===== config.mk =====
export PLATFORM = ihp-sg13g2
export DESIGN_NAME = rotate_apb_regfile
export DESIGN_NICKNAME = d
export VERILOG_FILES = /design/src/rtl/rotate_apb_regfile.sv
export SDC_FILE = /design/constraint.sdc
export NUM_CORES = 1
export LEC_CHECK = 0
export BUFFER_PORTS_ARGS = -buffer_cell sg13g2_buf_2
export CAP_MARGIN = 20
export CELL_PAD_IN_SITES_DETAIL_PLACEMENT = 1
export CELL_PAD_IN_SITES_GLOBAL_PLACEMENT = 1
export CORE_MARGIN = 20
export CORE_UTILIZATION = 46
export DETAILED_ROUTE_END_ITERATION = 8
export MAX_ROUTING_LAYER = Metal4
export PLACE_DENSITY_LB_ADDON = 0.1
export SYNTH_ARGS = -nofsm -noshare
export SYNTH_HDL_FRONTEND = slang
export SYNTH_SLANG_ARGS = --single-unit

===== constraint.sdc =====
create_clock -name I_PCLK -period 1.8 [get_ports I_PCLK]
set_input_delay 0.09 -clock I_PCLK [delete_from_list [all_inputs] [get_ports I_PCLK]]
set_output_delay 0.09 -clock I_PCLK [all_outputs]
set_load 0.01 [all_outputs]

===== src/rtl/rotate_apb_regfile.sv =====
// APB slave register file for the rotate engine: config, start pulse, busy/done/err status, IRQ.
// Build with ROTATE_REGFILE_ID_EN defined to add the read-only ID register at 0x14.
module rotate_apb_regfile #(
   parameter int unsigned ADDR_W      = 8,
   parameter int unsigned DATA_W      = 32,
   parameter int unsigned DIM_W       = 12,
   parameter int unsigned WAIT_STATES = 0,
   parameter logic [31:0] ID_VALUE    = 32'h524F_5401
) (
   input  logic              I_PCLK,
   input  logic              I_PRESET_N,
   input  logic              I_PSEL,
   input  logic              I_PENABLE,
   input  logic              I_PWRITE,
   input  logic [ADDR_W-1:0] I_PADDR,
   input  logic [DATA_W-1:0] I_PWDATA,
   output logic [DATA_W-1:0] O_PRDATA,
   output logic              O_PREADY,
   output logic              O_PSLVERR,
   input  logic              I_DONE,
   output logic              O_START,
   output logic [1:0]        O_MODE,
   output logic [DATA_W-1:0] O_SRC_ADDR,
   output logic [DATA_W-1:0] O_DST_ADDR,
   output logic [DIM_W-1:0]  O_IMG_W,
   output logic [DIM_W-1:0]  O_IMG_H,
   output logic              O_IRQ
);

   localparam logic [2:0]        WS       = 3'(WAIT_STATES);
   localparam logic [ADDR_W-1:0] W_CTRL   = ADDR_W'(0);
   localparam logic [ADDR_W-1:0] W_STATUS = ADDR_W'(1);
   localparam logic [ADDR_W-1:0] W_SRC    = ADDR_W'(2);
   localparam logic [ADDR_W-1:0] W_DST    = ADDR_W'(3);
   localparam logic [ADDR_W-1:0] W_SIZE   = ADDR_W'(4);
`ifdef ROTATE_REGFILE_ID_EN
   localparam logic [ADDR_W-1:0] W_ID     = ADDR_W'(5);
`endif

   // The bus setup phase is the IDLE cycle with PSEL=1/PENABLE=0, so a zero-wait access takes 2 cycles.
   typedef enum logic {IDLE, ACCESS} state_e;

   state_e            state_q, state_d;
   logic [2:0]        cnt_q, cnt_d;
   logic              ready;
   logic [ADDR_W-1:0] word;

   logic [1:0]        mode_q, mode_d;
   logic              ie_q, ie_d, busy_q, busy_d, done_q, done_d, err_q, err_d;
   logic              start_q, start_d, irq_q;
   logic [DATA_W-1:0] src_q, src_d, dst_q, dst_d, rdata;
   logic [DIM_W-1:0]  w_q, w_d, h_q, h_d;
   logic              slverr, done_ev, busy_eff;

   assign word = I_PADDR >> 2;

   always_comb begin
      state_d = state_q;
      cnt_d   = cnt_q;
      ready   = 1'b0;
      case (state_q)
         IDLE: if (I_PSEL && !I_PENABLE) begin
            state_d = ACCESS;
            cnt_d   = WS;
         end
         ACCESS: begin
            if (!I_PSEL) begin
               state_d = IDLE;
            end else if (cnt_q != 3'd0) begin
               cnt_d = cnt_q - 3'd1;
            end else begin
               ready   = !I_PRESET_N;
               state_d = IDLE;
            end
         end
      endcase
   end

   // An engine completion is applied before any same-cycle bus write sees BUSY.
   assign done_ev  = I_DONE && busy_q;
   assign busy_eff = busy_q && !done_ev;

   always_comb begin
      mode_d  = mode_q;
      ie_d    = ie_q;
      busy_d  = busy_q;
      done_d  = done_q;
      err_d   = err_q;
      src_d   = src_q;
      dst_d   = dst_q;
      w_d     = w_q;
      h_d     = h_q;
      start_d = 1'b0;
      slverr  = 1'b0;
      rdata   = '0;
      if (done_ev) begin
         busy_d = 1'b0;
         done_d = 1'b1;
      end
      if (ready) begin
         case (word)
            W_CTRL: begin
               if (!I_PWRITE) begin
                  rdata[3:0] = {ie_q, mode_q, 1'b0};
               end else if (busy_eff) begin
                  slverr = 1'b1;
                  if (I_PWDATA[0]) err_d = 1'b1;
               end else begin
                  mode_d = I_PWDATA[2:1];
                  ie_d   = I_PWDATA[3];
                  if (I_PWDATA[0]) begin
                     start_d = 1'b1;
                     busy_d  = 1'b1;
                     done_d  = 1'b0;
                  end
               end
            end
            W_STATUS: begin
               if (!I_PWRITE) begin
                  rdata[2:0] = {err_q, done_q, busy_q};
               end else begin
                  if (I_PWDATA[1]) done_d = done_ev;
                  if (I_PWDATA[2]) err_d = 1'b0;
               end
            end
            W_SRC: begin
               if (!I_PWRITE)     rdata  = src_q;
               else if (busy_eff) slverr = 1'b1;
               else               src_d  = I_PWDATA;
            end
            W_DST: begin
               if (!I_PWRITE)     rdata  = dst_q;
               else if (busy_eff) slverr = 1'b1;
               else               dst_d  = I_PWDATA;
            end
            W_SIZE: begin
               if (!I_PWRITE) begin
                  rdata[DIM_W-1:0]  = w_q;
                  rdata[16 +: DIM_W] = h_q;
               end else if (busy_eff) begin
                  slverr = 1'b1;
               end else begin
                  w_d = I_PWDATA[DIM_W-1:0];
                  h_d = I_PWDATA[16 +: DIM_W];
               end
            end
`ifdef ROTATE_REGFILE_ID_EN
            W_ID: begin
               if (!I_PWRITE) rdata  = DATA_W'(ID_VALUE);
               else           slverr = 1'b1;
            end
`endif
            default: slverr = 1'b1;
         endcase
      end
   end

`ifndef ROTATE_REGFILE_ID_EN
   // ID_VALUE has no effect in this build.
   if (ID_VALUE == 32'h0) begin : g_no_id
   end
`endif

   always_ff @(posedge I_PCLK) begin
      if (I_PRESET_N) begin
         state_q <= IDLE;
         cnt_q   <= '0;
         mode_q  <= '0;
         ie_q    <= 1'b0;
         busy_q  <= 1'b0;
         done_q  <= 1'b0;
         err_q   <= 1'b0;
         start_q <= 1'b0;
         irq_q   <= 1'b0;
         src_q   <= '0;
         dst_q   <= '0;
         w_q     <= '0;
         h_q     <= '0;
      end else begin
         state_q <= state_d;
         cnt_q   <= cnt_d;
         mode_q  <= mode_d;
         ie_q    <= ie_d;
         busy_q  <= busy_d;
         done_q  <= done_d;
         err_q   <= err_d;
         start_q <= start_d;
         irq_q   <= (done_q | err_q) & ie_q;
         src_q   <= src_d;
         dst_q   <= dst_d;
         w_q     <= w_d;
         h_q     <= h_d;
      end
   end

   assign O_PREADY   = ready;
   assign O_PRDATA   = rdata;
   assign O_PSLVERR  = slverr;
   assign O_START    = start_q;
   assign O_MODE     = mode_q;
   assign O_SRC_ADDR = src_q;
   assign O_DST_ADDR = dst_q;
   assign O_IMG_W    = w_q;
   assign O_IMG_H    = h_q;
   assign O_IRQ      = irq_q;

endmodule


Word-level counts from Yosys, hierarchy flattened
Cells that the tools add are included.
- bits in registers: 100
- bits of input ports: 46
- output and inout port bits: 126
- word-level logic and storage cells: 99
- $add $sub $neg: 1
- equality and inequality tests: 12
- muxes and demuxes: 49
- bitwise gates (word level): 7
- reductions and logical operators: 17
- operators by type and width (kind ; number):
    $mux 32 ; 3
    $pmux 12 s3 ; 1
    $mux 1 ; 28
    $mux 12 ; 2
    $pmux 8 s3 ; 1
    $pmux 4 s2 ; 2
    $reduce_and 4->1 ; 4
    $pmux 3 s5 ; 1
    $ne 2x2->1 const B ; 7
    $eq 6x2->1 const B ; 2
    $mux 3 ; 4
    $logic_not 8->1 ; 1
    $pmux 1 s2 ; 4
    $reduce_and 7->1 ; 1
    $eq 6x1->1 const B ; 1
    $eq 6x3->1 const B ; 1
    $pmux 3 s2 ; 1
    $not 1->1 ; 5
    $reduce_or 5->1 ; 1
    $mux 4 ; 1
    $pmux 1 s4 ; 1
    $reduce_or 4->1 ; 1
    $logic_and 1x1->1 ; 3
    $logic_not 1->1 ; 3
    other kinds (7) ; 7

Depth between registers and ports, before layout
Gate-level depths: netlist of the first run.
- depth in word-level cells: 7
- gate-level depth with buffers: 8
- gate-level depth less buffers: 4

Worst setup path before layout of the first run
OpenSTA, ideal clock, no wires.
- path type: reg2reg
- start: register cnt_q[1]
- end: register src_q[1] (netlist: O_SRC_ADDR[1])
- library setup time: 0.122 ns
- data arrival time: 1.037 ns
- data required time: 1.678 ns
- slack: 0.641 ns
- cell stages (with the launch flop): 8
- clock period less this slack: 1.159 ns
- cells stage by stage: dfrbpq_1 > or2_1 > buf_4 > nor4_2 > and3_1 > buf_8 > buf_8 > mux2_1
- word-level cells in the longest chain between the ends: 5
- ends and longest elaborated chain (item ; RTL line ; text):
    from (decl) ; 44 ; logic [2:0] cnt_q, cnt_d;
    from (signal assigned) ; 181 ; cnt_q <= cnt_d;
    $reduce_bool 3->1 ; 69 ; end else if (cnt_q != 3'd0) begin
    $mux 1 ; 69 ;
    $mux 1 ; 67 ; if (!I_PSEL) begin
    $mux 1 ; 61 ; case (state_q)
    $reduce_and 4->1 (no source line) ; -- ;
    to (signal assigned) ; 189 ; src_q <= src_d;
    to (decl) ; 51 ; logic [DATA_W-1:0] src_q, src_d, dst_q, dst_d, rdata;
Every way passes these cells.
A chain may end at the register's enable or synchronous reset.

Worst setup path in the final report of the first run
- start: register cnt_q[1]
- end: output O_PRDATA[12]
- word-level cells in the longest chain between the ends: 5
- ends and longest elaborated chain (item ; RTL line ; text):
    $reduce_bool 3->1 ; 69 ;
    $mux 1 ; 69 ;
    $mux 1 ; 67 ;
    $mux 1 ; 61 ;
    $mux 32 ; 100 ; if (ready) begin
    to (decl) ; 17 ; output logic [DATA_W-1:0] O_PRDATA,
Every way passes these cells.

==> metrics.csv, run 1 <==
stage;metric;value;unit
clocking;cts_buffer_depth;2;
worst_hold_path;min_path_type;input port to register;
status;status;finished with violations;
layout;drive_above_1_share;0.235;
power_and_ir_drop;swShare;0.153;
clocking;postCtsSetupRepairBufs;0;
clocking;clkLatencyLatePin;0.30;ns
timing;skew;0.0133;ns
power_and_ir_drop;internal-power;4.43;mW
layout;synthToLayoutAreaGrowth;29.2;%
synth;netlist_area;9960;um2
routing;dr_total_vias;4429;
setup_path;end_kind;output port;
synth;synth_area_per_cell;19.1;um2
power_and_ir_drop;ir_worst_vdd;9.81;mV
timing;relSlewSlack;0.885;
power_and_ir_drop;p_per_area;406;nW/um2
power_and_ir_drop;p_sw;0.798;mW
timing;fin_crit_sh;0.920;
timing;drv_fanout;1;
setup_path;arrival;1.57;ns
placed_design;gp_congestion;0.722;
power_and_ir_drop;power_frac_seq;0.576;
placed_design;dp_hpwl;19.3;mm
routing;first_pass_iters;6;
power_and_ir_drop;p_comb_frac;0.034;
synth;synth_area_leaders;dfrbpq_1 (49%), mux2_1 (21%), nor2b_1 (11%);
global_routing;antenna_found_initial;0;
routing;drtIter0Drc;198;
global_routing;grt_max_degree;17;
clocking;cts_max_level;4;
timing;hold_viol_final;0;
clocking;root_buffer;buf_8;
floorplan;die_w;187;um
floorplan;die_height;187;um
power_and_ir_drop;leakagePower;514;nW
synth;synthFlopType;dfrbpq_1;
timing;slew_violations;0;
clocking;cts.reportedPaths.clkPinSlew;0.03;ns
layout;nFillCells;1387;
placed_design;portBuffers;169;
clocking;cts_tree;built;
routing;drt-total-wl;23.9;mm
clocking;cts.sink_count;100;
floorplan;dieArea;35000;um2
timing;rsz0062_at_grt;no;
layout;regArea;4900;um2
timing;setup-violations-final;0;
synth;synth_top_area_cell;dfrbpq_1;
routing;wl_per_cell;29.0;um
routing;drtAntennaViolNets;0;
clocking;numCtsBuffers;17;
status;failed_checks;max-fanout violations;
global_routing;grt.total_usage;0.127;
setup_path;crit_path_start_kind;register;
layout;nNetsFinal;862;
timing;period_needed;1.66;ns
floorplan;row_count;38;
timing;tightestPinTransition;0.288;ns
power_and_ir_drop;power;5.23;mW
synth;syn_inst;521;
floorplan;initial_core_util;0.472;
routing;drc;0;
layout;multi_input_area;4480;um2
global_routing;grt_overflow_total;0;
floorplan;ios;172;
synth;synth.top_cell.area_share;0.492;
synth;ys_seq_area_frac;0.492;
setup_path;cp.required;1.71;ns
floorplan;nWellTaps;0;
routing;viasPerCell;5.36;
global_routing;grt_pass1_vias;4902;
run;max_cap_violations;0;
floorplan;core;21100;um2
setup_path;cp_max_fo;8;
setup_path;critical_path_class;register to output port;
synth;ys_types;30;
timing;tns;0;ns
power_and_ir_drop;p_clk_frac;0.390;
timing;clock.fmax;0.604;GHz
synth;synth_warnings;1;
synth;ys_ff_latch;100;
global_routing;grt_pass1_wl;36.0;mm
layout;diodes;0;
sequential cells by signal, summed over array words and instances (netlist names):
signal / flops
O_IRQ: 1
O_IMG_W: 12
O_MODE: 2
ie_q: 1
cnt_q: 3
O_SRC_ADDR: 32
O_IMG_H: 12
O_DST_ADDR: 32
done_q: 1
O_START: 1
busy_q: 1
err_q: 1
state_q: 1
worst paths after layout:
check / start / endpoint / slack [ns] / cells past startpoint
worst max-delay path: cnt_q[1] / O_PRDATA[12] / 0.14 / 5
worst min-delay path: I_PADDR[5] / O_START / 0.03 / 3
worst max register to register: cnt_q[1] / O_SRC_ADDR[5] / 0.25 / 5
worst min register to register: cnt_q[2] / cnt_q[2] / 0.31 / 2
metrics by stage:
stage,utilization,instance area (um2),instances,setup WS [ns],hold WS [ns]
finish,0.610,12900,826,0.144,0.0325
floorplan,-,10700,620,0.641,0.184
CTS,0.610,12900,826,0.0185,0.0173
global placement,0.570,12000,796,0.309,0.278
global route,0.610,12900,826,0.0104,0.0118
detailed placement,0.570,12000,796,0.238,0.290
power groups by stage:
stage | clock [mW] | sequential, mW | combinational [mW]
after global placement | 0 | 3.04 | 0.167
after global routing | 2.15 | 3.01 | 0.200
final | 2.04 | 3.01 | 0.180
after detailed placement | 0 | 3.04 | 0.172
after floorplan | 0 | 3.04 | 0.108
after CTS | 2.07 | 3.01 | 0.175
timing repair:
item / CTS / global route
hold endpoints to repair: 1 / 0
hold buffers: 1 / 0
endpoints found under the setup margin: 0 / 8
resized for setup: 0 / 2
cells in the mapped netlist (3+ instances only):
| cell type | number |
|---|---|
| nand2_1 | 6 |
| buf_1 | 27 |
| a22oi_1 | 26 |
| a21oi_1 | 14 |
| nor3_1 | 7 |
| dfrbpq_1 | 100 |
| nor2b_1 | 126 |
| buf_16 | 3 |
| mux2_1 | 117 |
| nand3_1 | 6 |
| buf_4 | 7 |
| inv_1 | 7 |
| o21ai_1 | 4 |
| and2_1 | 13 |
| buf_8 | 4 |
| nand2b_1 | 3 |
| nor2_1 | 32 |
cells in the final DEF, fill, tap and decap left out, types with 14 or more instances in the layout:
master / netlist / routed
inv_1: 7 / 19
buf_16: 3 / 16
dfrbpq_1: 100 / 100
buf_1: 27 / 48
a22oi_1: 26 / 26
tiehi: 1 / 100
nor2_1: 32 / 32
mux2_1: 117 / 117
a21oi_1: 14 / 14
buf_2: 2 / 171
nor2b_1: 126 / 126
worst max-delay path, cell delays in order (launching register included):
cell      delay (ns)
dfrbpq_1        0.21
or2_1           0.20
or4_2           0.37
nand2b_2        0.24
nor2_1          0.13
buf_2           0.11
layout make-up:
cell class                      count  share of cell area
Clock inverter                     12             0.00507
Timing Repair Buffer              220               0.149
Clock buffer                       17              0.0582
Tie cell                          100              0.0564
Sequential cell                   100               0.381
Inverter                            7             0.00296
Multi-Input combinational cell    370               0.348
logic make-up (layout without fill, tap and decap cells):
logic type	Yosys count	count (layout)	share of synthesized area
AO/OA/AOI/OAI	47	47	0.0489
buffers and inverters	50	256	0.0586
flip-flops	100	100	0.492
multiplexers	117	117	0.213
other	1	100	0.000729
AND/OR/NAND/NOR	206	206	0.187
layer usage:
| layer | vias to the layer above | track usage | wire [um] |
|---|---|---|---|
| Metal5 | - | - | 0 |
| Metal4 | 0 | 0.000648 | 250 |
| Metal3 | 46 | 0.140 | 10000 |
| Metal2 | 2039 | 0.237 | 13600 |
| Metal1 | 2344 | - | - |
Note: power is estimated with default switching activity, not from simulation.
==> run 2, diff against run 1 <==
RECOVER_POWER = 100   (was default)
SLEW_MARGIN = 30   (was default)
==> metrics.csv, run 2 (synthesized netlist as in run 1, its figures left out) <==
stage;metric;value;unit;change
run;max_cap_violations;0;;unchanged
floorplan;initial_core_util;0.472;;unchanged
timing;slew_violations;0;;unchanged
routing;wl_metal2;13.5;mm;-1.1%
timing;period_needed;1.65;ns;-0.00798 ns
power_and_ir_drop;swShare;0.152;;-0.000797
global_routing;grt_pass1_vias;4902;;unchanged
floorplan;die_height;187;um;unchanged
floorplan;row_count;38;;unchanged
power_and_ir_drop;internal-power;4.43;mW;about the same
routing;wl_metal3;9.95;mm;-0.92%
timing;hold_viol_final;0;;unchanged
timing;setup-violations-final;0;;unchanged
setup_path;slowest_delay;0.37;ns;about the same
power_and_ir_drop;p_comb_frac;0.034;;about the same
power_and_ir_drop;p_per_area;413;nW/um2;+1.7%
timing;rsz0062_at_grt;no;;
setup_path;crit_chain;or2_1 -> or4_2 -> nand2b_2 -> nor2_1 -> buf_2;;
global_routing;grt_pass1_wl;36.0;mm;unchanged
setup_path;end_kind;output port;;
power_and_ir_drop;ir_worst_vdd;9.79;mV;-0.19%
global_routing;metal3_usage;0.140;;unchanged
floorplan;core;21100;um2;unchanged
layout;multi_input_area;4480;um2;unchanged
routing;drt-total-wl;23.7;mm;-0.79%
global_routing;grt_max_degree;17;;unchanged
power_and_ir_drop;leakagePower;514;nW;about the same
layout;final_cell_mix;buf_1 (174), nor2b_1 (126), mux2_1 (117), dfrbpq_1 (100), tiehi (100);;
setup_path;cp.required;1.71;ns;about the same
floorplan;ios;172;;unchanged
global_routing;top_usage_layer;Metal2;;
layout;synthToLayoutAreaGrowth;26.9;%;
clocking;cts_max_level;4;;unchanged
placed_design;gp_congestion;0.722;;unchanged
setup_path;crit_path_top_delay_cell;or4_2;;
layout;drive_above_1_share;0.0823;;-0.153
power_and_ir_drop;power_frac_seq;0.576;;about the same
routing;drtIter0Drc;184;;-7.1%
global_routing;antenna_found_initial;0;;unchanged
clocking;cts.sink_count;100;;unchanged
clocking;cts.reportedPaths.clkPinSlew;0.03;ns;about the same
routing;drc;0;;unchanged
clocking;cts_tree;built;;
clocking;cts_buffer_depth;2;;unchanged
global_routing;grt_overflow_total;0;;unchanged
layout;final_common_cell;buf_1;;
layout;nNetsFinal;862;;unchanged
routing;wl_per_cell;28.7;um;-0.79%
floorplan;nWellTaps;0;;unchanged
timing;tightestPinTransition;0.286;ns;-0.00164 ns
setup_path;critical-path-top-delay-family;simple AND/OR/NAND/NOR gates;;
layout;regArea;4900;um2;unchanged
global_routing;grt.total_usage;0.127;;unchanged
timing;relSlewSlack;0.886;;about the same
power_and_ir_drop;p_sw;0.793;mW;-0.62%
timing;clock.fmax;0.607;GHz;+0.48%
setup_path;cp_max_fo;8;;unchanged
routing;dr_total_vias;4413;;-0.36%
timing;skew;0.0141;ns;+0.000832 ns
layout;fin_area;12600;um2;-1.8%
timing;fin_crit_sh;0.916;;-0.00443
status;failed_checks;max-fanout violations;;
setup_path;crit_buf_inv;1;;unchanged
timing;drv_fanout;1;;unchanged
setup_path;critical_path_class;register to output port;;
floorplan;dieArea;35000;um2;unchanged
global_routing;grtUsagemetal2;0.237;;unchanged
routing;viasPerCell;5.34;;-0.36%
routing;drtAntennaViolNets;0;;unchanged
clocking;clkLatencyLatePin;0.30;ns;about the same
routing;first_pass_iters;4;;-2
setup_path;arrival;1.56;ns;about the same
setup_path;crit_path_start_kind;register;;
timing;tns;0;ns;unchanged
layout;nFillCells;1433;;+3.3%
placed_design;place_area;12000;um2;unchanged
layout;diodes;0;;unchanged
clocking;numCtsBuffers;17;;unchanged
power_and_ir_drop;p_clk_frac;0.389;;about the same
placed_design;dp_hpwl;19.3;mm;unchanged
global_routing;grt_use_metal4;0.000648;;unchanged
floorplan;die_w;187;um;unchanged
clocking;root_buffer;buf_8;;
placed_design;portBuffers;169;;unchanged
worst_hold_path;min_path_type;input port to register;;
status;status;finished with violations;;
routing;wl_metal4;299;um;+20%
==> run 2: cell count changes in the layout (fill, tap and decap cells not counted) <==
cell and delta:
buf_1 +126, buf_2 -126
==> run 2: layout make-up <==
| cell class | count | share of cell area |
|---|---|---|
| clock buffers | 17 | 0.0593 |
| inverters | 7 | 0.00301 |
| repair buffers | 220 | 0.133 |
| flip-flops and latches | 100 | 0.387 |
| multi-input cells | 370 | 0.354 |
| tie cells | 100 | 0.0574 |
| clock inverters | 12 | 0.00517 |
==> run 2: tightest hold or removal path: cells and delay by family <==
kind | cells | cell delay (ns)
buffers and inverters | 1 | 0.06
AND/OR/NAND/NOR | 2 | 0.14
==> run 2: worst paths after layout <==
check	to	slack, ns	cells past startpoint	from
min reg2reg	cnt_q[2]	0.31	2	cnt_q[2]
max	O_PRDATA[12]	0.15	5	cnt_q[1]
max reg2reg	O_SRC_ADDR[26]	0.23	5	cnt_q[1]
min	O_START	0.03	3	I_PADDR[5]
==> run 2: per-stage QoR <==
stage,power [mW],worst slack (ns),hold slack (ns),cells,utilization
after detailed placement,3.21,0.238,0.290,796,0.570
after global routing,5.36,0.0104,0.0118,826,0.599
after CTS,5.25,0.0185,0.0173,826,0.610
after global placement,3.21,0.309,0.278,796,0.570
after floorplan,3.15,0.641,0.184,620,-
final,5.22,0.152,0.0320,826,0.599
==> run 2: what timing repair did <==
action | in CTS | in global routing
setup endpoints to repair | 0 | 8
hold endpoints to repair | 1 | 0
hold buffers | 1 | 0
setup buffers | 0 | 0
resized for setup | 0 | 2
==> run 2: power by group through the flow <==
stage	sequential (mW)	combinational (mW)	clock, mW
finish	3.01	0.179	2.03
global route	3.01	0.200	2.15
detailed placement	3.04	0.172	0
global placement	3.04	0.167	0
floorplan	3.04	0.108	0
CTS	3.01	0.175	2.07
==> run 2: routing by layer <==
metal / up-vias / share of wire
Metal1: 2345 / -
Metal2: 2015 / 0.57
Metal3: 53 / 0.42
Metal4: 0 / 0.013
Metal5: - / 0
